The PDK used here is IHP SG13G2 with a modified .lib file: the timing, capacitance and power values were changed, while the .lef, .gds and wire RC files are unchanged. All results below are for the modified .lib, and differ from what the original PDK gives.

**src/rtl/usb_top_pkg.sv**
```systemverilog
// Shared constants and types for the USB full-speed raw packet capture block.
// Line-state encoding follows {D+, D-}; SYNC is stored first-received-bit-in-MSB.
package usb_top_pkg;

   localparam int unsigned SAMPLES_PER_BIT  = 4;
   localparam int unsigned BUS_RESET_CYCLES = 120;
   localparam logic [7:0]  SYNC_PATTERN     = 8'b0101_0100;

   typedef enum logic [1:0] {
      LineSe0 = 2'b00,
      LineK   = 2'b01,
      LineJ   = 2'b10
   } line_state_e;

   typedef enum logic [1:0] {
      StIdle,
      StSyncHunt,
      StReceive,
      StOverflow
   } cap_state_e;

   // (1,1) is illegal on the bus and is folded into SE0.
   function automatic line_state_e decode_line(input logic dp, input logic dn);
      line_state_e st;
      if (dp && !dn) begin
         st = LineJ;
      end else if (!dp && dn) begin
         st = LineK;
      end else begin
         st = LineSe0;
      end
      return st;
   endfunction

endpackage

```
**src/rtl/usb_fs_line_sampler.sv**
```systemverilog
// Synchronises D+/D-, recovers mid-bit sample points from line transitions and
// flags bus reset after a long SE0 run.
module usb_fs_line_sampler
   import usb_top_pkg::*;
(
   input  logic clk_i,
   input  logic rst_ni,
   input  logic dp_i,
   input  logic dn_i,
   output logic bit_valid_o,
   output logic bit_o,
   output logic se0_o,
   output logic bus_reset_o
);

   localparam logic [1:0] SamplePhase = 2'(SAMPLES_PER_BIT / 2);
   localparam logic [7:0] Se0Max      = 8'(BUS_RESET_CYCLES);

   logic        dp_meta_q, dp_sync_q, dn_meta_q, dn_sync_q;
   line_state_e line_cur, line_prev_q;
   logic [1:0]  phase_q, phase_d;
   logic [7:0]  se0_cnt_q, se0_cnt_d;

   always_ff @(posedge clk_i or negedge rst_ni) begin
      if (!rst_ni) begin
         dp_meta_q   <= 1'b0;
         dp_sync_q   <= 1'b0;
         dn_meta_q   <= 1'b0;
         dn_sync_q   <= 1'b0;
         line_prev_q <= LineSe0;
         phase_q     <= 2'd0;
         se0_cnt_q   <= 8'd0;
      end else begin
         dp_meta_q   <= dp_i;
         dp_sync_q   <= dp_meta_q;
         dn_meta_q   <= dn_i;
         dn_sync_q   <= dn_meta_q;
         line_prev_q <= line_cur;
         phase_q     <= phase_d;
         se0_cnt_q   <= se0_cnt_d;
      end
   end

   // Phase is 0 in the cycle the new line state appears, so phase 2 is mid-bit.
   always_comb begin
      line_cur  = decode_line(dp_sync_q, dn_sync_q);
      phase_d   = (line_cur != line_prev_q) ? 2'd0 : phase_q + 2'd1;
      se0_cnt_d = se0_cnt_q;
      if (line_cur != LineSe0) begin
         se0_cnt_d = 8'd0;
      end else if (se0_cnt_q != Se0Max) begin
         se0_cnt_d = se0_cnt_q + 8'd1;
      end
   end

   assign bit_valid_o = (phase_d == SamplePhase);
   assign bit_o       = (line_cur == LineJ);
   assign se0_o       = (line_cur == LineSe0);
   // Saturating counter makes this a single pulse per SE0 run.
   assign bus_reset_o = (line_cur == LineSe0) && (se0_cnt_q == Se0Max - 8'd1);

endmodule

```
**src/rtl/usb_top.sv**
```systemverilog
// USB full-speed raw line-state packet capture: SYNC hunt, bitwise store into
// usb_packet_buffer, status LEDs for packet done / overflow / bus reset.
module usb_top
   import usb_top_pkg::*;
#(
   parameter int unsigned BUFFER_WORDS = 256
) (
   input  logic clock48,
   input  logic reset_n,
   input  logic data,
   input  logic data_n,
   output logic usb_pullup,
   output logic r,
   output logic g,
   output logic b
);

   localparam int unsigned BufferBits = BUFFER_WORDS * 32;
   localparam int unsigned BitIdxW    = $clog2(BufferBits) + 1;
   localparam int unsigned ByteCntW   = BitIdxW - 2;
   localparam int unsigned WordW      = $clog2(BUFFER_WORDS);
   localparam logic [BitIdxW-1:0] LastBit = BitIdxW'(BufferBits - 1);

   logic bit_valid, bit_val, se0, bus_reset;

   usb_fs_line_sampler u_sampler (
      .clk_i       (clock48),
      .rst_ni      (reset_n),
      .dp_i        (data),
      .dn_i        (data_n),
      .bit_valid_o (bit_valid),
      .bit_o       (bit_val),
      .se0_o       (se0),
      .bus_reset_o (bus_reset)
   );

   cap_state_e           state_q, state_d;
   logic [7:0]           shift_q, shift_d;
   logic [BitIdxW-1:0]   bit_idx_q, bit_idx_d;
   logic [ByteCntW-1:0]  byte_count_q, byte_count_d;
   logic                 r_q, r_d, g_q, g_d, b_q, b_d, pullup_q;
   logic                 buf_we;
   logic [WordW-1:0]     buf_word;
   logic [4:0]           buf_bit;

   logic [31:0] usb_packet_buffer [BUFFER_WORDS];

   always_ff @(posedge clock48 or negedge reset_n) begin
      if (!reset_n) begin
         state_q <= StIdle;
      end else begin
         state_q <= state_d;
      end
   end

   always_comb begin
      state_d = state_q;
      if (bus_reset) begin
         state_d = StIdle;
      end else if (bit_valid) begin
         case (state_q)
            StIdle:     if (!se0 && bit_val) state_d = StSyncHunt;
            StSyncHunt: begin
               if (se0) begin
                  state_d = StIdle;
               end else if ({shift_q[6:0], bit_val} == SYNC_PATTERN) begin
                  state_d = StReceive;
               end
            end
            StReceive: begin
               if (se0) begin
                  state_d = StIdle;
               end else if (bit_idx_q == LastBit) begin
                  state_d = StOverflow;
               end
            end
            StOverflow: if (se0) state_d = StIdle;
            default:    state_d = StIdle;
         endcase
      end
   end

   always_comb begin
      shift_d      = shift_q;
      bit_idx_d    = bit_idx_q;
      byte_count_d = byte_count_q;
      r_d          = r_q;
      g_d          = g_q;
      b_d          = b_q;
      buf_we       = 1'b0;
      if (bus_reset) begin
         b_d          = 1'b1;
         byte_count_d = '0;
         shift_d      = '1;
      end else if (bit_valid) begin
         case (state_q)
            StIdle: shift_d = '1;
            StSyncHunt: begin
               if (!se0) begin
                  shift_d = {shift_q[6:0], bit_val};
                  if (shift_d == SYNC_PATTERN) begin
                     bit_idx_d = '0;
                     g_d       = 1'b0;
                  end
               end
            end
            StReceive: begin
               if (se0) begin
                  byte_count_d = ByteCntW'((bit_idx_q + BitIdxW'(7)) >> 3);
                  g_d          = 1'b1;
               end else begin
                  buf_we    = 1'b1;
                  bit_idx_d = bit_idx_q + BitIdxW'(1);
                  if (bit_idx_q == LastBit) r_d = 1'b1;
               end
            end
            default: ;
         endcase
      end
   end

   always_ff @(posedge clock48 or negedge reset_n) begin
      if (!reset_n) begin
         shift_q      <= '1;
         bit_idx_q    <= '0;
         byte_count_q <= '0;
         r_q          <= 1'b0;
         g_q          <= 1'b0;
         b_q          <= 1'b0;
         pullup_q     <= 1'b0;
      end else begin
         shift_q      <= shift_d;
         bit_idx_q    <= bit_idx_d;
         byte_count_q <= byte_count_d;
         r_q          <= r_d;
         g_q          <= g_d;
         b_q          <= b_d;
         pullup_q     <= 1'b1;
      end
   end

   assign buf_word = bit_idx_q[WordW+4:5];
   assign buf_bit  = bit_idx_q[4:0];

   // Buffer contents deliberately survive reset.
   always_ff @(posedge clock48) begin
      if (buf_we) begin
         usb_packet_buffer[buf_word][buf_bit] <= bit_val;
      end
   end

   assign usb_pullup = pullup_q;
   assign r          = r_q;
   assign g          = g_q;
   assign b          = b_q;

endmodule

```
**config.mk**
```make
export PLATFORM = ihp-sg13g2
export DESIGN_NAME = usb_top
export DESIGN_NICKNAME = d
export VERILOG_FILES = /design/src/rtl/usb_top_pkg.sv /design/src/rtl/usb_fs_line_sampler.sv /design/src/rtl/usb_top.sv
export SDC_FILE = /design/constraint.sdc
export NUM_CORES = 1
export LEC_CHECK = 0
export BUFFER_PORTS_ARGS = -buffer_cell sg13g2_buf_4
export CAP_MARGIN = 20
export CORE_MARGIN = 22
export CORE_UTILIZATION = 38
export CTS_CLUSTER_DIAMETER = 80
export DETAILED_ROUTE_END_ITERATION = 16
export GPL_ROUTABILITY_DRIVEN = 1
export LIB_FILES = /design/modified/sg13g2_stdcell_typ_1p20V_25C.lib
export PLACE_DENSITY = 0.57
export SKIP_LAST_GASP = 1
export SLEW_MARGIN = 25
export SYNTH_ARGS = -nofsm -noshare
export SYNTH_HDL_FRONTEND = slang
export SYNTH_SLANG_ARGS = --single-unit
```
**constraint.sdc**
```tcl
create_clock -name clock48 -period 1.5 [get_ports clock48]
set_clock_uncertainty 0.15 [all_clocks]
set_input_delay 0.3 -clock clock48 [delete_from_list [all_inputs] [get_ports clock48]]
set_output_delay 0.3 -clock clock48 [all_outputs]
set_load 0.01 [all_outputs]
```
**ihp-sg13g2_excerpts/config.mk**
```make
# From ihp-sg13g2/config.mk (excerpt)
# The design's config.mk overrides what is set with ?=.
export DONT_USE_CELLS += \
sg13g2_lgcp_1 \
sg13g2_sighold \
sg13g2_slgcp_1 \
sg13g2_dfrbp_2
export IO_PLACER_V ?= Metal2
export IO_PLACER_H ?= Metal3
export MIN_ROUTING_LAYER    ?= Metal2
export MAX_ROUTING_LAYER    ?= Metal5
```
**ihp-sg13g2_excerpts/tech.lef**
```lef
# From ihp-sg13g2/lef/sg13g2_tech.lef (excerpt)
LAYER Metal2
  TYPE ROUTING ;
  DIRECTION VERTICAL ;
  PITCH 0.48 ;
  WIDTH 0.20 ;
END Metal2
LAYER Metal3
  TYPE ROUTING ;
  DIRECTION HORIZONTAL ;
  PITCH 0.42 ;
  WIDTH 0.20 ;
END Metal3
LAYER Metal4
  TYPE ROUTING ;
  DIRECTION VERTICAL ;
  PITCH 0.48 ;
  WIDTH 0.20 ;
END Metal4
LAYER Metal5
  TYPE ROUTING ;
  DIRECTION HORIZONTAL ;
  PITCH 0.42 ;
  WIDTH 0.20 ;
END Metal5
# From ihp-sg13g2/lef/sg13g2_stdcell.lef (excerpt)
SITE CoreSite
  CLASS CORE ;
  SIZE 0.48 BY 3.78 ;
END CoreSite
```
**ihp-sg13g2_excerpts/setRC.tcl**
```tcl
# From ihp-sg13g2/setRC.tcl (excerpt)
# Resistance in kohm and capacitance in pF, per um of wire. Final timing uses extracted values instead.
set_layer_rc -layer Metal2 -resistance 2.53519E-03 -capacitance 1.69121E-04
set_layer_rc -layer Metal3 -resistance 1.54329E-03 -capacitance 1.82832E-04
set_layer_rc -layer Metal4 -resistance 6.31424E-04 -capacitance 1.66454E-04
set_layer_rc -layer Metal5 -resistance 6.84051E-04 -capacitance 8.57431E-05
set_wire_rc -signal -resistance 2.07259E-03 -capacitance 1.73072E-04
set_wire_rc -clock -resistance 2.48603E-03 -capacitance 1.44812E-04
```
**ihp-sg13g2_excerpts/modified/cells.lib**
```liberty
/* Modified .lib (not the original IHP SG13G2 values) */
/* An excerpt, not the whole library; the values are the modified ones that the flow read. It holds,
   for a selection of cell families, the type with the most total area after synthesis of run 1. It
   also covers part of the worst setup path after synthesis of run 1. Delay tables are given for
   some arcs of that path, cut to the rows and columns near its slews and loads. Where several
   tables fit an arc's edges, the slowest sets its delay; tables that set no delay on this path are
   left out. The other tables are samples, cut to their first index points. Everything else is left
   out. */
/* /design/modified/sg13g2_stdcell_typ_1p20V_25C.lib (modified) */
library (sg13g2_stdcell_typ_1p20V_25C) {
  delay_model : table_lookup;
  capacitive_load_unit (1,pf);
  leakage_power_unit : "1pW";
  time_unit : "1ns";
  voltage_unit : "1V";
  nom_voltage : 1.2;
  power_lut_template (POWER_7x7ds1) {
    variable_1 : input_transition_time;
    variable_2 : total_output_net_capacitance;
  }
  lu_table_template (TIMING_DELAY_7x7ds1) {
    variable_1 : input_net_transition;
    variable_2 : total_output_net_capacitance;
  }
  power_lut_template (passive_POWER_7x1ds1) {
    variable_1 : input_transition_time;
  }
  cell (sg13g2_a21o_1) {
    area : 12.7008;
    pin (X) {
      direction : "output";
      function : "((A1*A2)+B1)";
      timing () {
        related_pin : "B1";
        timing_sense : positive_unate;
        timing_type : combinational;
        when : "(A1 * !A2)";
        cell_rise (TIMING_DELAY_7x7ds1) {
          index_1 ("0.0966, 0.174, 0.3294");
          index_2 ("0.001, 0.0234");
          values ( \
            "0.0739063, 0.131577", \
            "0.09197, 0.151625", \
            "0.117175, 0.180871" \
          );
        }
      }
    }
    pin (A1) {
      direction : "input";
      capacitance : 0.00339697;
    }
    pin (A2) {
      direction : "input";
      capacitance : 0.00350918;
    }
    pin (B1) {
      direction : "input";
      capacitance : 0.00328954;
    }
  }
  cell (sg13g2_a21oi_1) {
    area : 9.072;
    cell_leakage_power : 95.0159;
    pin (Y) {
      direction : "output";
      function : "!((A1*A2)+B1)";
    }
    pin (A1) {
      direction : "input";
      capacitance : 0.0037674;
    }
    pin (A2) {
      direction : "input";
      capacitance : 0.00381186;
    }
    pin (B1) {
      direction : "input";
      capacitance : 0.00359786;
    }
  }
  cell (sg13g2_a22oi_1) {
    area : 10.8486;
    pin (Y) {
      direction : "output";
      function : "!((A1*A2)+(B1*B2))";
      timing () {
        related_pin : "A1";
        timing_sense : negative_unate;
        timing_type : combinational;
        when : "(A2 * B1)";
        cell_fall (TIMING_DELAY_7x7ds1) {
          index_1 ("0.0966, 0.174, 0.3294");
          index_2 ("0.001, 0.0234, 0.039");
          values ( \
            "0.0646733, 0.154453, 0.20936", \
            "0.0819967, 0.186251, 0.243923", \
            "0.106389, 0.236994, 0.303969" \
          );
        }
      }
    }
    pin (A1) {
      direction : "input";
      capacitance : 0.00387951;
    }
    pin (A2) {
      direction : "input";
      capacitance : 0.00386961;
    }
    pin (B1) {
      direction : "input";
      capacitance : 0.00379734;
    }
    pin (B2) {
      direction : "input";
      capacitance : 0.00376924;
    }
  }
  cell (sg13g2_and3_1) {
    area : 12.7008;
    cell_leakage_power : 63.0647;
    pin (X) {
      direction : "output";
      function : "(A*B*C)";
      timing () {
        related_pin : "A";
        timing_sense : positive_unate;
        timing_type : combinational;
        cell_rise (TIMING_DELAY_7x7ds1) {
          index_1 ("0.0186, 0.0966");
          index_2 ("0.001, 0.0234");
          values ( \
            "0.0818094, 0.150612", \
            "0.110747, 0.180014" \
          );
        }
      }
    }
    pin (A) {
      direction : "input";
      capacitance : 0.00213;
    }
    pin (B) {
      direction : "input";
      capacitance : 0.0021121;
    }
    pin (C) {
      direction : "input";
      capacitance : 0.00211888;
    }
  }
  cell (sg13g2_buf_4) {
    area : 14.5152;
    cell_leakage_power : 303.619;
    pin (X) {
      direction : "output";
      function : "A";
      timing () {
        related_pin : "A";
        timing_sense : positive_unate;
        timing_type : combinational;
        cell_fall (TIMING_DELAY_7x7ds1) {
          index_1 ("0.0186, 0.0966, 0.174");
          index_2 ("0.001, 0.0936");
          values ( \
            "0.0693135, 0.140577", \
            "0.110828, 0.183211", \
            "0.138223, 0.212921" \
          );
        }
      }
    }
    pin (A) {
      direction : "input";
      capacitance : 0.00348002;
    }
  }
  cell (sg13g2_dfrbpq_1) {
    area : 48.9888;
    cell_leakage_power : 301.204;
    pin (Q) {
      direction : "output";
      function : "IQ";
      timing () {
        related_pin : "CLK";
        timing_sense : non_unate;
        timing_type : rising_edge;
        cell_rise (TIMING_DELAY_7x7ds1) {
          index_1 ("0.0186, 0.0966");
          index_2 ("0.001, 0.0234, 0.039");
          values ( \
            "0.151623, 0.214909, 0.256926", \
            "0.188067, 0.251911, 0.29404" \
          );
        }
      }
    }
    pin (CLK) {
      direction : "input";
      capacitance : 0.00285277;
      internal_power () {
        rise_power (passive_POWER_7x1ds1) {
          index_1 ("0.0186, 0.0966");
          values ( \
            "0.0152446, 0.0147115" \
          );
        }
      }
    }
    pin (D) {
      direction : "input";
      capacitance : 0.00146221;
    }
    pin (RESET_B) {
      direction : "input";
      capacitance : 0.00523926;
    }
    ff (IQ,IQN) {
      clear : "RESET_B'";
      clocked_on : "CLK";
      next_state : "D";
    }
  }
  cell (sg13g2_inv_1) {
    area : 5.4432;
    cell_leakage_power : 32.1316;
    pin (Y) {
      direction : "output";
      function : "!(A)";
      timing () {
        related_pin : "A";
        timing_sense : negative_unate;
        timing_type : combinational;
        cell_rise (TIMING_DELAY_7x7ds1) {
          index_1 ("0.0186, 0.0966");
          index_2 ("0.001, 0.0234");
          values ( \
            "0.0294075, 0.121403", \
            "0.0569618, 0.182152" \
          );
        }
      }
    }
    pin (A) {
      direction : "input";
      capacitance : 0.00312552;
    }
  }
  cell (sg13g2_nand2b_1) {
    area : 9.072;
    cell_leakage_power : 86.1741;
    pin (Y) {
      direction : "output";
      function : "!(!A_N*B)";
    }
    pin (A_N) {
      direction : "input";
      capacitance : 0.00199554;
    }
    pin (B) {
      direction : "input";
      capacitance : 0.00269258;
    }
  }
  cell (sg13g2_nand3_1) {
    area : 9.072;
    pin (Y) {
      direction : "output";
      function : "!(A*B*C)";
      timing () {
        related_pin : "C";
        timing_sense : negative_unate;
        timing_type : combinational;
        cell_fall (TIMING_DELAY_7x7ds1) {
          index_1 ("0.174, 0.3294");
          index_2 ("0.001, 0.0234, 0.039");
          values ( \
            "0.112875, 0.282707, 0.389671", \
            "0.139271, 0.333835, 0.446961" \
          );
        }
      }
    }
    pin (A) {
      direction : "input";
      capacitance : 0.002563;
    }
    pin (B) {
      direction : "input";
      capacitance : 0.00267845;
    }
    pin (C) {
      direction : "input";
      capacitance : 0.00265146;
    }
  }
  cell (sg13g2_nor2_1) {
    area : 7.2576;
    cell_leakage_power : 43.1202;
    pin (Y) {
      direction : "output";
      function : "!(A+B)";
      internal_power () {
        related_pin : "B";
        rise_power (POWER_7x7ds1) {
          index_1 ("0.0186, 0.0966, 0.174");
          index_2 ("0.001, 0.0234, 0.039");
          values ( \
            "0.00300584, 0.00356805, 0.00357143", \
            "0.00289359, 0.00322721, 0.00327501", \
            "0.00310094, 0.00319745, 0.00322307" \
          );
        }
      }
    }
    pin (A) {
      direction : "input";
      capacitance : 0.00304068;
    }
    pin (B) {
      direction : "input";
      capacitance : 0.00291906;
    }
  }
  cell (sg13g2_nor2b_2) {
    area : 12.7008;
    pin (Y) {
      direction : "output";
      function : "!(A+!B_N)";
      timing () {
        related_pin : "B_N";
        timing_sense : positive_unate;
        timing_type : combinational;
        cell_rise (TIMING_DELAY_7x7ds1) {
          index_1 ("0.0186, 0.0966");
          index_2 ("0.001, 0.0468");
          values ( \
            "0.0856275, 0.23324", \
            "0.127077, 0.274818" \
          );
        }
      }
    }
    pin (A) {
      direction : "input";
      capacitance : 0.00567165;
    }
    pin (B_N) {
      direction : "input";
      capacitance : 0.00268047;
    }
  }
  cell (sg13g2_o21ai_1) {
    area : 9.072;
    cell_leakage_power : 75.984;
    pin (Y) {
      direction : "output";
      function : "!((A1+A2)*B1)";
      timing () {
        related_pin : "A1";
        timing_sense : negative_unate;
        timing_type : combinational;
        cell_rise (TIMING_DELAY_7x7ds1) {
          index_1 ("0.0186, 0.0966");
          index_2 ("0.001, 0.0234");
          values ( \
            "0.0728572, 0.243753", \
            "0.10393, 0.279075" \
          );
        }
      }
      internal_power () {
        related_pin : "B1";
        rise_power (POWER_7x7ds1) {
          index_1 ("0.0186, 0.0966, 0.174");
          index_2 ("0.001, 0.0234, 0.039");
          values ( \
            "0.00274456, 0.00357685, 0.00356449", \
            "0.00249601, 0.00319434, 0.0032575", \
            "0.00273631, 0.00295991, 0.00318089" \
          );
        }
      }
    }
    pin (A1) {
      direction : "input";
      capacitance : 0.00323669;
    }
    pin (A2) {
      direction : "input";
      capacitance : 0.00320698;
    }
    pin (B1) {
      direction : "input";
      capacitance : 0.00308124;
    }
  }
  cell (sg13g2_or4_1) {
    area : 14.5152;
    cell_leakage_power : 63.2956;
    pin (X) {
      direction : "output";
      function : "(A+B+C+D)";
      timing () {
        related_pin : "A";
        timing_sense : positive_unate;
        timing_type : combinational;
        cell_rise (TIMING_DELAY_7x7ds1) {
          index_1 ("0.0186, 0.0966");
          index_2 ("0.001, 0.0234");
          values ( \
            "0.0844375, 0.171489", \
            "0.138288, 0.225148" \
          );
        }
      }
    }
    pin (A) {
      direction : "input";
      capacitance : 0.00274312;
    }
    pin (B) {
      direction : "input";
      capacitance : 0.00264698;
    }
    pin (C) {
      direction : "input";
      capacitance : 0.00261225;
    }
    pin (D) {
      direction : "input";
      capacitance : 0.00252523;
    }
  }
  cell (sg13g2_tiehi) {
    area : 7.2576;
    cell_leakage_power : 47.0335;
    pin (L_HI) {
      direction : "output";
      function : "1";
    }
  }
  cell (sg13g2_xnor2_1) {
    area : 14.5152;
    cell_leakage_power : 118.808;
    pin (Y) {
      direction : "output";
      function : "!(A^B)";
      timing () {
        related_pin : "A";
        timing_sense : non_unate;
        timing_type : combinational;
        cell_rise (TIMING_DELAY_7x7ds1) {
          index_1 ("0.0186, 0.0966");
          index_2 ("0.001, 0.0234");
          values ( \
            "0.0402531, 0.137947", \
            "0.060634, 0.161751" \
          );
        }
      }
    }
    pin (A) {
      direction : "input";
      capacitance : 0.00573423;
    }
    pin (B) {
      direction : "input";
      capacitance : 0.00519008;
    }
  }
}
```
Results with the modified .lib:
Use of the excerpt's cells after synthesis of run 1.
Instances and area: dfrbpq_1 (count 43, total area 2106.5 um^2); o21ai_1 (count 22, total area 199.6 um^2); nor2_1 (count 26, total area 188.7 um^2); a21oi_1 (count 14, total area 127.0 um^2); nand2b_1 (count 10, total area 90.7 um^2); a22oi_1 (count 8, total area 86.8 um^2); inv_1 (count 14, total area 76.2 um^2); nand3_1 (count 7, total area 63.5 um^2); xnor2_1 (count 4, total area 58.1 um^2); a21o_1 (count 3, total area 38.1 um^2); and3_1 (count 3, total area 38.1 um^2); nor2b_2 (count 3, total area 38.1 um^2); buf_4 (count 2, total area 29.0 um^2); or4_1 (count 1, total area 14.5 um^2); tiehi (count 1, total area 7.3 um^2); other types (17) (count 49, total area 526.2 um^2); all cells (count 210, total area 3688.4 um^2).

Worst setup path after synthesis of run 1, arc by arc. OpenSTA, ideal clock, no wires.

Kind: flip-flop to flip-flop. Launch clock arrival: 0.0000 ns.

Arc by arc: dfrbpq_1 (timing arc CLK->Q, transitions rise->rise, input slew 0.0000 ns, load capacitance 0.0145 pF, arc delay 0.1810 ns, arrival at the output 0.1810 ns); nor2b_2 (timing arc B_N->Y, transitions rise->rise, input slew 0.0668 ns, load capacitance 0.0211 pF, arc delay 0.1760 ns, arrival at the output 0.3570 ns); a22oi_1 (timing arc A1->Y, transitions rise->fall, input slew 0.1167 ns, load capacitance 0.0210 pF, arc delay 0.1527 ns, arrival at the output 0.5097 ns); a221oi_1 (timing arc A2->Y, transitions fall->rise, input slew 0.1298 ns, load capacitance 0.0118 pF, arc delay 0.2168 ns, arrival at the output 0.7265 ns); nand3_1 (timing arc C->Y, transitions rise->fall, input slew 0.1841 ns, load capacitance 0.0033 pF, arc delay 0.1324 ns, arrival at the output 0.8589 ns); buf_4 (timing arc A->X, transitions fall->fall, input slew 0.0781 ns, load capacitance 0.0213 pF, arc delay 0.1168 ns, arrival at the output 0.9757 ns); nor4_2 (timing arc C->Y, transitions fall->rise, input slew 0.0366 ns, load capacitance 0.0034 pF, arc delay 0.1212 ns, arrival at the output 1.0969 ns); a21o_1 (timing arc B1->X, transitions rise->rise, input slew 0.1224 ns, load capacitance 0.0014 pF, arc delay 0.0811 ns, arrival at the output 1.1780 ns).

Data arrival time: 1.1780 ns. Data required time: 1.2377 ns. Path slack: 0.0597 ns.

Results with the modified .lib:
==> summary.txt, run 1 <==
Switching power = 0.351 mW
Max Clk Rate = 0.672 GHz
Synth cell types = 32
Vias in the first global route = 1,685
Seq/Total Area, Yosys = 0.571
Reg2reg end = bit_idx_q[2]$_DFFE_PN0P_
PD cells = 675 nW/µm²
Initial antenna violation count = 0
Layout Area Growth over Synthesis = 16.7%
Final GP Congestion = 0.476
Clock power frac = 0.185
Reg-to-reg slack, setup = 10 ps
Syn nets = 214
Post-Route WL = 5760 µm
Initial DRT Pass Iterations = 4
Die Wd = 143 µm
Switch share = 0.121
I/O Buffers = 7
Internal power = 2.55 mW
Syn Inst Count = 210
Post-Syn Area = 3690 µm²
Slowest CP cell = or4_1
IO Count = 8
Period minus WS final = 1490 ps
Tap Count = 0
Fraction of layout cells with a size suffix above 1 = 0.142
Worst slew pin tran = 316 ps
P_leak = 263 nW
Clock Path Buffers = 2
Peak VDD IR = 9540 µV
Crit share post-route = 0.992
Critical Path Fanout Max = 8
# rows = 25
Worst Hold Class = reg2reg
GRT overflow = 0
Worst path max stage delay = 260 ps
R2r startpoint = shift_q[3]$_DFFE_PN1P_
Hold_ws = 40.8 ps
Worst EP required = 1490 ps
Crit-path cells = nand2b_1 > or4_1 > o21ai_1 > nand2_2 > buf_8 > o21ai_1 > o21ai_1
Clock Latency Late Sink = 260 ps
Min setup slack post-route = 12.2 ps
Hpwl dp = 4180 µm
1st-iter DRT viols = 58
Detail Route Antenna Nets = 0
H-tree Lvls = 3
Power, Total = 2.90 mW
Drt wl/cell = 21.5 µm
Core area = 9300 µm²
Total CTS buffers = 9
Slew HR = 0.874
Worst slack, placed = -31.3 ps
Final hold vios = 0
Max-slew violations = 0
R2R cell count = 7
DR DRC count = 0
Max-fanout violation count = 0
Cell mode on critical path = o21ai_1
Clk root buf = buf_4
Clock transition at the registers of the reported paths = 50 ps
Die ar. = 20,300 µm²
Antenna cell count = 0
Critical Path Start Type = flip-flop
Initial Util = 0.397
Final setup violation count = 0
Largest net degree at the start of global routing = 9
Global Route Usage Sum = 0.0421
Hold path endpoint = u_sampler.dp_sync_q$_DFF_PN0_
Outcome = complete, no violations
RSZ-0062 raised after global routing = yes
CP arrival = 1480 ps
CP Capture Type = flip-flop
Syn Area/Cell = 17.6 µm²
Num Clock Sinks = 43
Via count = 1,605
FF+latch count, synth = 43
Die Y-Extent = 143 µm
CTS tree = built
Max Cap Violations = 0
Worst Hold Launch = u_sampler.dp_meta_q$_DFF_PN0_
Crit path kind = reg2reg
Fin nets = 269
First-pass GRT wire length = 9440 µm
Sequential power share = 0.769
Hold Path Stages = 0
Via density = 5.99
Combinational share of power = 0.046
Synth warnings = 1
-- state kept, by name, summed over array words and instances (netlist names), 2 cells and up --
signal and flops:
bit_idx_q 14, shift_q 7, state_q 2, u_sampler.line_prev_q 2
u_sampler.phase_q 2, u_sampler.se0_cnt_q 8
-- per-stage QoR --
stage | util | setup TNS (ps) | instance area (µm²) | cells
after floorplan | - | 0 | 3690 | 210
final | 0.463 | 0 | 4300 | 268
after CTS | 0.452 | 0 | 4210 | 264
after global routing | 0.463 | -700 | 4300 | 268
after global placement | 0.430 | 0 | 4000 | 246
after detailed placement | 0.430 | -94.7 | 4000 | 246
-- kinds of logic (layout without fill, tap and decap cells) --
logic type,count (synthesis),after routing,synth area share
simple gates,90,90,0.231
compound gates,49,49,0.130
flops,43,43,0.571
buf+inv,19,77,0.0344
xor+xnor,8,8,0.0315
other cells,1,1,0.00197
-- Yosys cell counts (all sizes together) --
| cell | n | area (µm²) |
|---|---|---|
| nand4 | 5 | 54.4 |
| nand2 | 13 | 98.0 |
| xnor2 | 4 | 58.1 |
| nor2 | 27 | 200 |
| a221oi | 2 | 29.0 |
| or4 | 1 | 14.5 |
| o21ai | 22 | 200 |
| nor2b | 6 | 65.3 |
| inv | 14 | 76.2 |
| a22oi | 8 | 86.8 |
| and3 | 3 | 38.1 |
| and4 | 1 | 14.5 |
| tiehi | 1 | 7.26 |
| nand3b | 4 | 50.8 |
| dfrbpq | 43 | 2110 |
| nor4 | 6 | 87.1 |
| nor3 | 2 | 25.4 |
| a21o | 3 | 38.1 |
| and2 | 3 | 27.2 |
| nand3 | 7 | 63.5 |
| or3 | 1 | 12.7 |
| buf | 5 | 50.8 |
| a21oi | 14 | 127 |
| nand2b | 10 | 90.7 |
| or2 | 1 | 9.07 |
| xor2 | 4 | 58.1 |
-- power groups by stage --
stage               clock (mW)  combinational, mW  sequential, mW
floorplan                    0             0.0781            2.26
global placement             0              0.127            2.26
detailed placement           0              0.127            2.26
CTS                      0.558              0.131            2.23
global route             0.594              0.148            2.23
finish                   0.538              0.133            2.23
-- worst max-delay path by stage --
stage | to | start | cells past startpoint
after CTS | bit_idx_q[11]$_DFFE_PN0P_ | shift_q[1]$_DFFE_PN1P_ | 7
after floorplan | bit_idx_q[11]$_DFFE_PN0P_ | u_sampler.dn_sync_q$_DFF_PN0_ | 7
after detailed placement | bit_idx_q[2]$_DFFE_PN0P_ | shift_q[1]$_DFFE_PN1P_ | 6
after global placement | bit_idx_q[6]$_DFFE_PN0P_ | shift_q[1]$_DFFE_PN1P_ | 6
final | bit_idx_q[2]$_DFFE_PN0P_ | shift_q[3]$_DFFE_PN1P_ | 7
after global routing | bit_idx_q[2]$_DFFE_PN0P_ | u_sampler.dn_sync_q$_DFF_PN0_ | 7
-- cells in the final DEF, fill, tap and decap left out, types with 5 or more instances in the layout --
| master | count |
|---|---|
| dfrbpq_1 | 41 |
| buf_1 | 32 |
| nor2_1 | 25 |
| o21ai_1 | 22 |
| inv_1 | 19 |
| buf_4 | 17 |
| a21oi_1 | 13 |
| nand2_1 | 12 |
| nand2b_1 | 10 |
| a22oi_1 | 8 |
| nand3_1 | 7 |
| nand4_1 | 5 |
| buf_2 | 5 |
-- area by class of cell --
cell class              count  area [µm²]
clock inverters             5        27.2
fillers                   540        5000
repair buffers             49         474
flip-flops and latches     43        2110
inverters                  14        76.2
tie cells                   1        7.26
multi-input cells         147        1480
clock buffers               9         131
-- per-layer routing --
layer   track usage  up-vias  wire [µm]
Metal1            -      870          -
Metal4            0        0        100
Metal5            0        -          0
Metal2       0.0988      707       2890
Metal3       0.0727       28       2770
-- repair_timing --
item,4_1_cts,5_1_grt
pin swaps,2,15
hold endpoints to repair,2,0
hold buffers,2,0
gates resized for setup,0,12
setup endpoints to repair,5,21
setup buffers,2,4
-- worst max-delay path: cells and delay by family (launching register included) --
family,cells,cell delay [ps]
compound gates,3,390
buf+inv,1,130
flops,1,190
simple gates,3,510
(Power assumes the default switching activity.)
==> run 2, diff against run 1 <==
--- a/config.mk
+++ b/config.mk
@@ -15,7 +15,8 @@
 export LIB_FILES = /design/modified/sg13g2_stdcell_typ_1p20V_25C.lib
 export PLACE_DENSITY = 0.57
 export SKIP_LAST_GASP = 1
-export SLEW_MARGIN = 25
+export SLEW_MARGIN = 20
 export SYNTH_ARGS = -nofsm -noshare
 export SYNTH_HDL_FRONTEND = slang
+export SYNTH_HIERARCHICAL = 1
 export SYNTH_SLANG_ARGS = --single-unit
Results with the modified .lib:
==> run 2 against run 1 <==
  * The flow now finishes with violations (setup timing)
  * Wire length is 2.0% higher
  * Setup slack worse by 200 ps
  * Maximum frequency is 12% lower
  * Critical path depth is 2 higher
  * Synthesized cell count is 2.9% lower
  * Non-clock buffer count is 34 higher
  * Register-to-register slack worse by 200 ps
  * Final area is 11% higher
  * Power is 2.0% higher
  * Cell count is 10% higher
  * Worst hold slack better by 1.4 ps
  * First-iteration DRC count is 8.6% higher
  * Critical path type unchanged
  * Largest cell class unchanged
==> summary.txt, run 2 <==
Outcome = finished, violations left
Failing checks = setup timing
Post-Syn Area = 3730 µm²
Switching power = 0.358 mW
Tap Count = 0
Global Route Usage Sum = 0.0439
Synth area leader = dfrbpq_1
Main synth FF type = dfrbpq_1
Power, Total = 2.96 mW
Drt wl/cell = 19.9 µm
Placed Cells = 253
Top cells by area, synth = dfrbpq_1, mux2_1, a21oi_1
Synth top cells by count = dfrbpq_1, inv_1, a21oi_1
H-tree Lvls = 3
Initial antenna violation count = 0
Num Clock Sinks = 43
Commonest non-fill, non-tap cell in the layout = buf_1
First-pass GRT wire length = 9820 µm
Die Y-Extent = 143 µm
Non-filler cells, final = 296
Clock power frac = 0.190
Compound-Gate Fraction of Synth Area = 0.111
GRT overflow = 0
Largest family of logic cells by synthesized area = simple AND/OR/NAND/NOR gates
Clock Path Buffers = 2
Fraction of layout cells with a size suffix above 1 = 0.196
DRT Metal2 WL = 3330 µm
1st-iter DRT viols = 63
Worst slack, placed = -194 ps
Via density = 5.48
FF+latch count, synth = 43
PD cells = 619 nW/µm²
Syn Inst Count = 204
Max Clk Rate = 0.592 GHz
Layout Area Growth over Synthesis = 28.3%
Metal3 usage = 0.0655
P_leak = 265 nW
Hpwl dp = 4030 µm
Seq/Total Area, Yosys = 0.565
Peak VDD IR = 5480 µV
Synth cell types = 33
Switch share = 0.121
Min setup slack post-route = -189 ps
Syn Area/Cell = 18.3 µm²
Max-slew violations = 0
Total CTS buffers = 9
Antenna cell count = 0
Post-Route WL = 5880 µm
Period minus WS final = 1690 ps
Worst slew pin tran = 342 ps
Simple-gate share of the synthesized area = 0.199
Slew HR = 0.864
CP Capture Type = flip-flop
Final hold vios = 0
Metal2 Resource Use GR = 0.117
Max Cap Violations = 0
Final setup violation count = 22
I/O Buffers = 7
Biggest regs = bit_idx_q: 14 flops, u_sampler/se0_cnt_q: 8 flops, shift_q: 7 flops
XOR/XNOR Fraction of Synth Area = 0.0234
Internal power = 2.60 mW
RSZ-0062 raised after global routing = yes
Core area = 9720 µm²
WL Metal3 = 2480 µm
DR DRC count = 0
CTS tree = built
Top reg by flops = bit_idx_q
Number of flip-flops in the largest register = 14
Initial DRT Pass Iterations = 4
Synth warnings = 4
# rows = 26
Die ar. = 20,500 µm²
Most common cell in the netlist = dfrbpq_1
Post-synthesis mux area share = 0.0487
Max-fanout violation count = 0
Sequential power share = 0.747
Syn nets = 208
Setup TNS Final = -2680 ps
Final core occ = 0.492
Combinational share of power = 0.063
Detail Route Antenna Nets = 0
IO Count = 8
Crit path kind = reg2reg
Final GP Congestion = 0.471
Metal4 WL = 68 µm
Critical Path Fanout Max = 7
Fillers = 559
Critical Path Start Type = flip-flop
Global route hottest layer = Metal2
Global-route Metal4 utilization = 0
Via count = 1,623
Die Wd = 143 µm
Worst Hold Class = reg2reg
Worst EP required = 1500 ps
Largest net degree at the start of global routing = 9
Vias in the first global route = 1,708
Post-synth top area share = 0.565
Clock Latency Late Sink = 260 ps
Crit share post-route = 1.13
Clk root buf = buf_4
Fin nets = 295
Initial Util = 0.383
Commonest cells after routing, fill and taps aside = buf_1, dfrbpq_1, inv_1
CP arrival = 1690 ps
Clock transition at the registers of the reported paths = 50 ps
-- run 2: routing by layer --
metal   up-vias  part of all wire
Metal1      924                 -
Metal2      686              0.57
Metal3       13              0.42
Metal4        0             0.012
Metal5        -                 0
-- run 2: what timing repair did --
item,CTS,global route
setup buffers,29,9
hold endpoints to repair,2,0
endpoints found under the setup margin,25,30
hold buffers,2,0
pin swaps,3,15
resized for setup,8,24
-- run 2: logic make-up (layout without fill, tap and decap cells) --
logic type / after synthesis / after routing
mux: 10 / 10
flops: 43 / 43
simple gates: 74 / 74
other cells: 1 / 1
xor+xnor: 6 / 6
buf+inv: 29 / 121
compound gates: 41 / 41
-- run 2: worst max-delay path, cell delays in order, from the launching register on --
cell and delay (ps):
dfrbpq_2 200, buf_2 90, xor2_1 100, a221oi_1 100, nor3_2 120, nand2b_2 120
buf_8 120, nor3_2 210, nand4_1 180, mux2_1 200
-- run 2: layout make-up --
cell class / count / area (µm²) / share of cell area
tie cells: 1 / 7.26 / 0.00152
clock inverters: 5 / 27.2 / 0.00569
multi-input cells: 131 / 1510 / 0.316
repair buffers: 83 / 851 / 0.178
inverters: 22 / 125 / 0.0262
clock buffers: 11 / 145 / 0.0303
flip-flops and latches: 43 / 2120 / 0.442
-- run 2: power groups by stage --
stage,combinational [mW],sequential [mW],clock (mW)
2_1_floorplan,0.0863,2.25,0
3_3_place_gp,0.151,2.24,0
3_5_place_dp,0.151,2.24,0
4_1_cts,0.174,2.21,0.590
5_1_grt,0.206,2.21,0.629
6_report,0.187,2.21,0.562
-- run 2: metrics by stage --
step	hold WS (ps)	cell area, µm²
final	42.2	4780
after global routing	49.3	4780
after CTS	43.5	4640
after detailed placement	30.5	4170
after global placement	29.5	4170
after floorplan	28.1	3770
-- run 2: path summary, 6_finish.rpt --
kind                                               startpoint                             to  slack [ps]  cells after the start
max in group asynchronous                             reset_n                  r$_DFFE_PN0P_         740                      3
worst min register to register  u_sampler/dn_meta_q$_DFF_PN0_  u_sampler/dn_sync_q$_DFF_PN0_          40                      0
worst min-delay path            u_sampler/dn_meta_q$_DFF_PN0_  u_sampler/dn_sync_q$_DFF_PN0_          40                      0
worst max-delay path            u_sampler/dn_sync_q$_DFF_PN0_      bit_idx_q[12]$_DFFE_PN0P_        -190                      9
worst max register to register  u_sampler/dn_sync_q$_DFF_PN0_      bit_idx_q[12]$_DFFE_PN0P_        -190                      9
min in group asynchronous                             reset_n       bit_idx_q[6]$_DFFE_PN0P_         100                      1
==> run 3, diff against run 2 <==
--- a/config.mk
+++ b/config.mk
@@ -14,6 +14,7 @@
 export GPL_ROUTABILITY_DRIVEN = 1
 export LIB_FILES = /design/modified/sg13g2_stdcell_typ_1p20V_25C.lib
 export PLACE_DENSITY = 0.57
+export RECOVER_POWER = 25
 export SKIP_LAST_GASP = 1
 export SLEW_MARGIN = 20
 export SYNTH_ARGS = -nofsm -noshare
==> constraint.sdc (replaced) <==
create_clock -name clock48 -period 1.5 [get_ports clock48]
set_clock_uncertainty 0.15 [all_clocks]
set_input_delay 0.15 -clock clock48 [delete_from_list [all_inputs] [get_ports clock48]]
set_output_delay 0.15 -clock clock48 [all_outputs]
set_load 0.01 [all_outputs]
Results with the modified .lib:
==> run 3 against run 2 <==
  * The flow still finishes with violations (setup timing)
  * Clock power is essentially flat
  * Global-route usage hardly changed
  * Highest routed layer unchanged
  * Largest cell class unchanged
  * Wire length up 3.8%
  * Critical path depth up 2
  * Combinational power down 2%
  * Largest power group unchanged
  * First-iteration DRC count grew 86%
  * Register-to-register slack is essentially flat
  * Sequential power hardly changed
  * Sequential share of layout area grew 0.76 points
  * Non-clock buffer count down 11
  * Utilization fell by 0.88 points
==> summary.txt, run 3 (synthesized netlist as in run 2, its figures left out) <==
Initial antenna violation count = 0
Outcome = finished, violations left
Clock Latency Late Sink = 260 ps
Antenna cell count = 0
Vias in the first global route = 1,753
Clock Path Buffers = 2
Worst EP required = 1500 ps
Top reg by flops = bit_idx_q
Internal power = 2.60 mW
Combinational share of power = 0.062
Worst slew pin tran = 307 ps
Top routing layer used = Metal4
Area after DPL = 4170 µm²
RSZ-0062 raised after global routing = yes
Drt wl/cell = 21.4 µm
Die ar. = 20,500 µm²
Max Cap Violations = 0
Switch share = 0.121
Initial Util = 0.383
P_leak = 268 nW
PD cells = 630 nW/µm²
DR DRC count = 0
CTS tree = built
Die Wd = 143 µm
Hold Path Stages = 0
Clock power frac = 0.191
Worst Hold Class = reg2reg
Hold_ws = 45.5 ps
Total CTS buffers = 9
GRT overflow = 0
# rows = 26
Fraction of layout cells with a size suffix above 1 = 0.196
Power, Total = 2.96 mW
Switching power = 0.358 mW
Max-fanout violation count = 0
Clock transition at the registers of the reported paths = 50 ps
Detail Route Antenna Nets = 0
Tap Count = 0
Multi-input logic area = 1500 µm²
Period minus WS final = 1680 ps
Reg area = 2110 µm²
H-tree Lvls = 3
DRT Metal2 WL = 3520 µm
Number of flip-flops in the largest register = 14
CP Capture Type = flip-flop
Final GP Congestion = 0.472
Fillers = 569
Finished Cell Area = 4700 µm²
Num Clock Sinks = 43
Crit share post-route = 1.12
Core area = 9720 µm²
Layout Area Growth over Synthesis = 26.0%
Final setup violation count = 24
1st-iter DRT viols = 117
Slew HR = 0.877
Metal4 WL = 99 µm
CP arrival = 1680 ps
Biggest regs = bit_idx_q: 14 flops, u_sampler/se0_cnt_q: 8 flops, shift_q: 7 flops
Fin nets = 284
Commonest cells after routing, fill and taps aside = buf_1, dfrbpq_1, inv_1
Min setup slack post-route = -182 ps
I/O Buffers = 7
Final hold vios = 0
Crit path kind = reg2reg
Critical Path Fanout Max = 8
Sequential power share = 0.748
IO Count = 8
Die Y-Extent = 143 µm
Global Route Usage Sum = 0.0441
First-pass GRT wire length = 9940 µm
Commonest non-fill, non-tap cell in the layout = buf_1
Critical Path Start Type = flip-flop
Clk root buf = buf_4
Largest net degree at the start of global routing = 9
Max Clk Rate = 0.594 GHz
Max-slew violations = 0
Peak VDD IR = 4120 µV
Via density = 5.87
Initial DRT Pass Iterations = 4
Failing checks = setup timing
Hpwl dp = 4300 µm
Via count = 1,673
Post-Route WL = 6100 µm
R2R cell count = 11
WL Metal3 = 2480 µm
-- run 3: routing by layer --
layer   vias to the layer above  global-route usage
Metal1                      906                   -
Metal2                      740               0.118
Metal3                       27              0.0655
Metal4                        0                   0
Metal5                        -                   0
-- run 3: layout make-up --
class                      count  area share
sequential                    43       0.450
multi-input combinational    131       0.319
timing repair buffer          72       0.166
clock buffer                  11      0.0309
inverter                      22      0.0267
clock inverter                 5     0.00579
tie                            1     0.00154
-- run 3: power groups by stage --
stage	clock, mW	combinational [mW]	sequential [mW]
finish	0.564	0.183	2.21
global route	0.625	0.198	2.21
detailed placement	0	0.152	2.24
CTS	0.579	0.170	2.21
floorplan	0	0.0863	2.25
global placement	0	0.152	2.24
-- run 3: what timing repair did --
item,in CTS,in global routing
gates resized for setup,14,18
endpoints found under the setup margin,24,25
setup buffers,10,5
endpoints found under the hold margin,3,0
hold buffers,3,0
pin swaps,15,8
-- run 3: path summary, 6_finish.rpt --
kind / from / endpoint / slack, ps
setup / recovery: u_sampler/dp_sync_q$_DFF_PN0_ / bit_idx_q[7]$_DFFE_PN0P_ / -180
setup reg to reg: u_sampler/dp_sync_q$_DFF_PN0_ / bit_idx_q[7]$_DFFE_PN0P_ / -180
min in group asynchronous: reset_n / u_sampler/se0_cnt_q[4]$_DFFE_PN0P_ / 390
hold / removal: u_sampler/dp_meta_q$_DFF_PN0_ / u_sampler/dp_sync_q$_DFF_PN0_ / 50
max in group asynchronous: reset_n / shift_q[5]$_DFFE_PN1P_ / 400
hold reg to reg: u_sampler/dp_meta_q$_DFF_PN0_ / u_sampler/dp_sync_q$_DFF_PN0_ / 50
-- run 3: critical path, stage by stage, from the launching register on --
cell and delay, ps:
dfrbpq_2 190, buf_2 80, nor2b_2 70, or2_1 140, nor4_2 60, nand2b_2 160
buf_8 110, nor4_2 150, buf_8 160, buf_16 90, a22oi_1 50, mux2_1 150
-- run 3: metrics by stage --
| stage | std cells | setup TNS [ps] | worst slack, ps | util |
|---|---|---|---|---|
| 2_1_floorplan | 204 | -1670 | -134 | - |
| 3_3_place_gp | 253 | -2320 | -165 | 0.430 |
| 3_5_place_dp | 253 | -3510 | -219 | 0.430 |
| 4_1_cts | 282 | -2630 | -184 | 0.469 |
| 5_1_grt | 285 | -5770 | -304 | 0.483 |
| 6_report | 285 | -2970 | -182 | 0.483 |
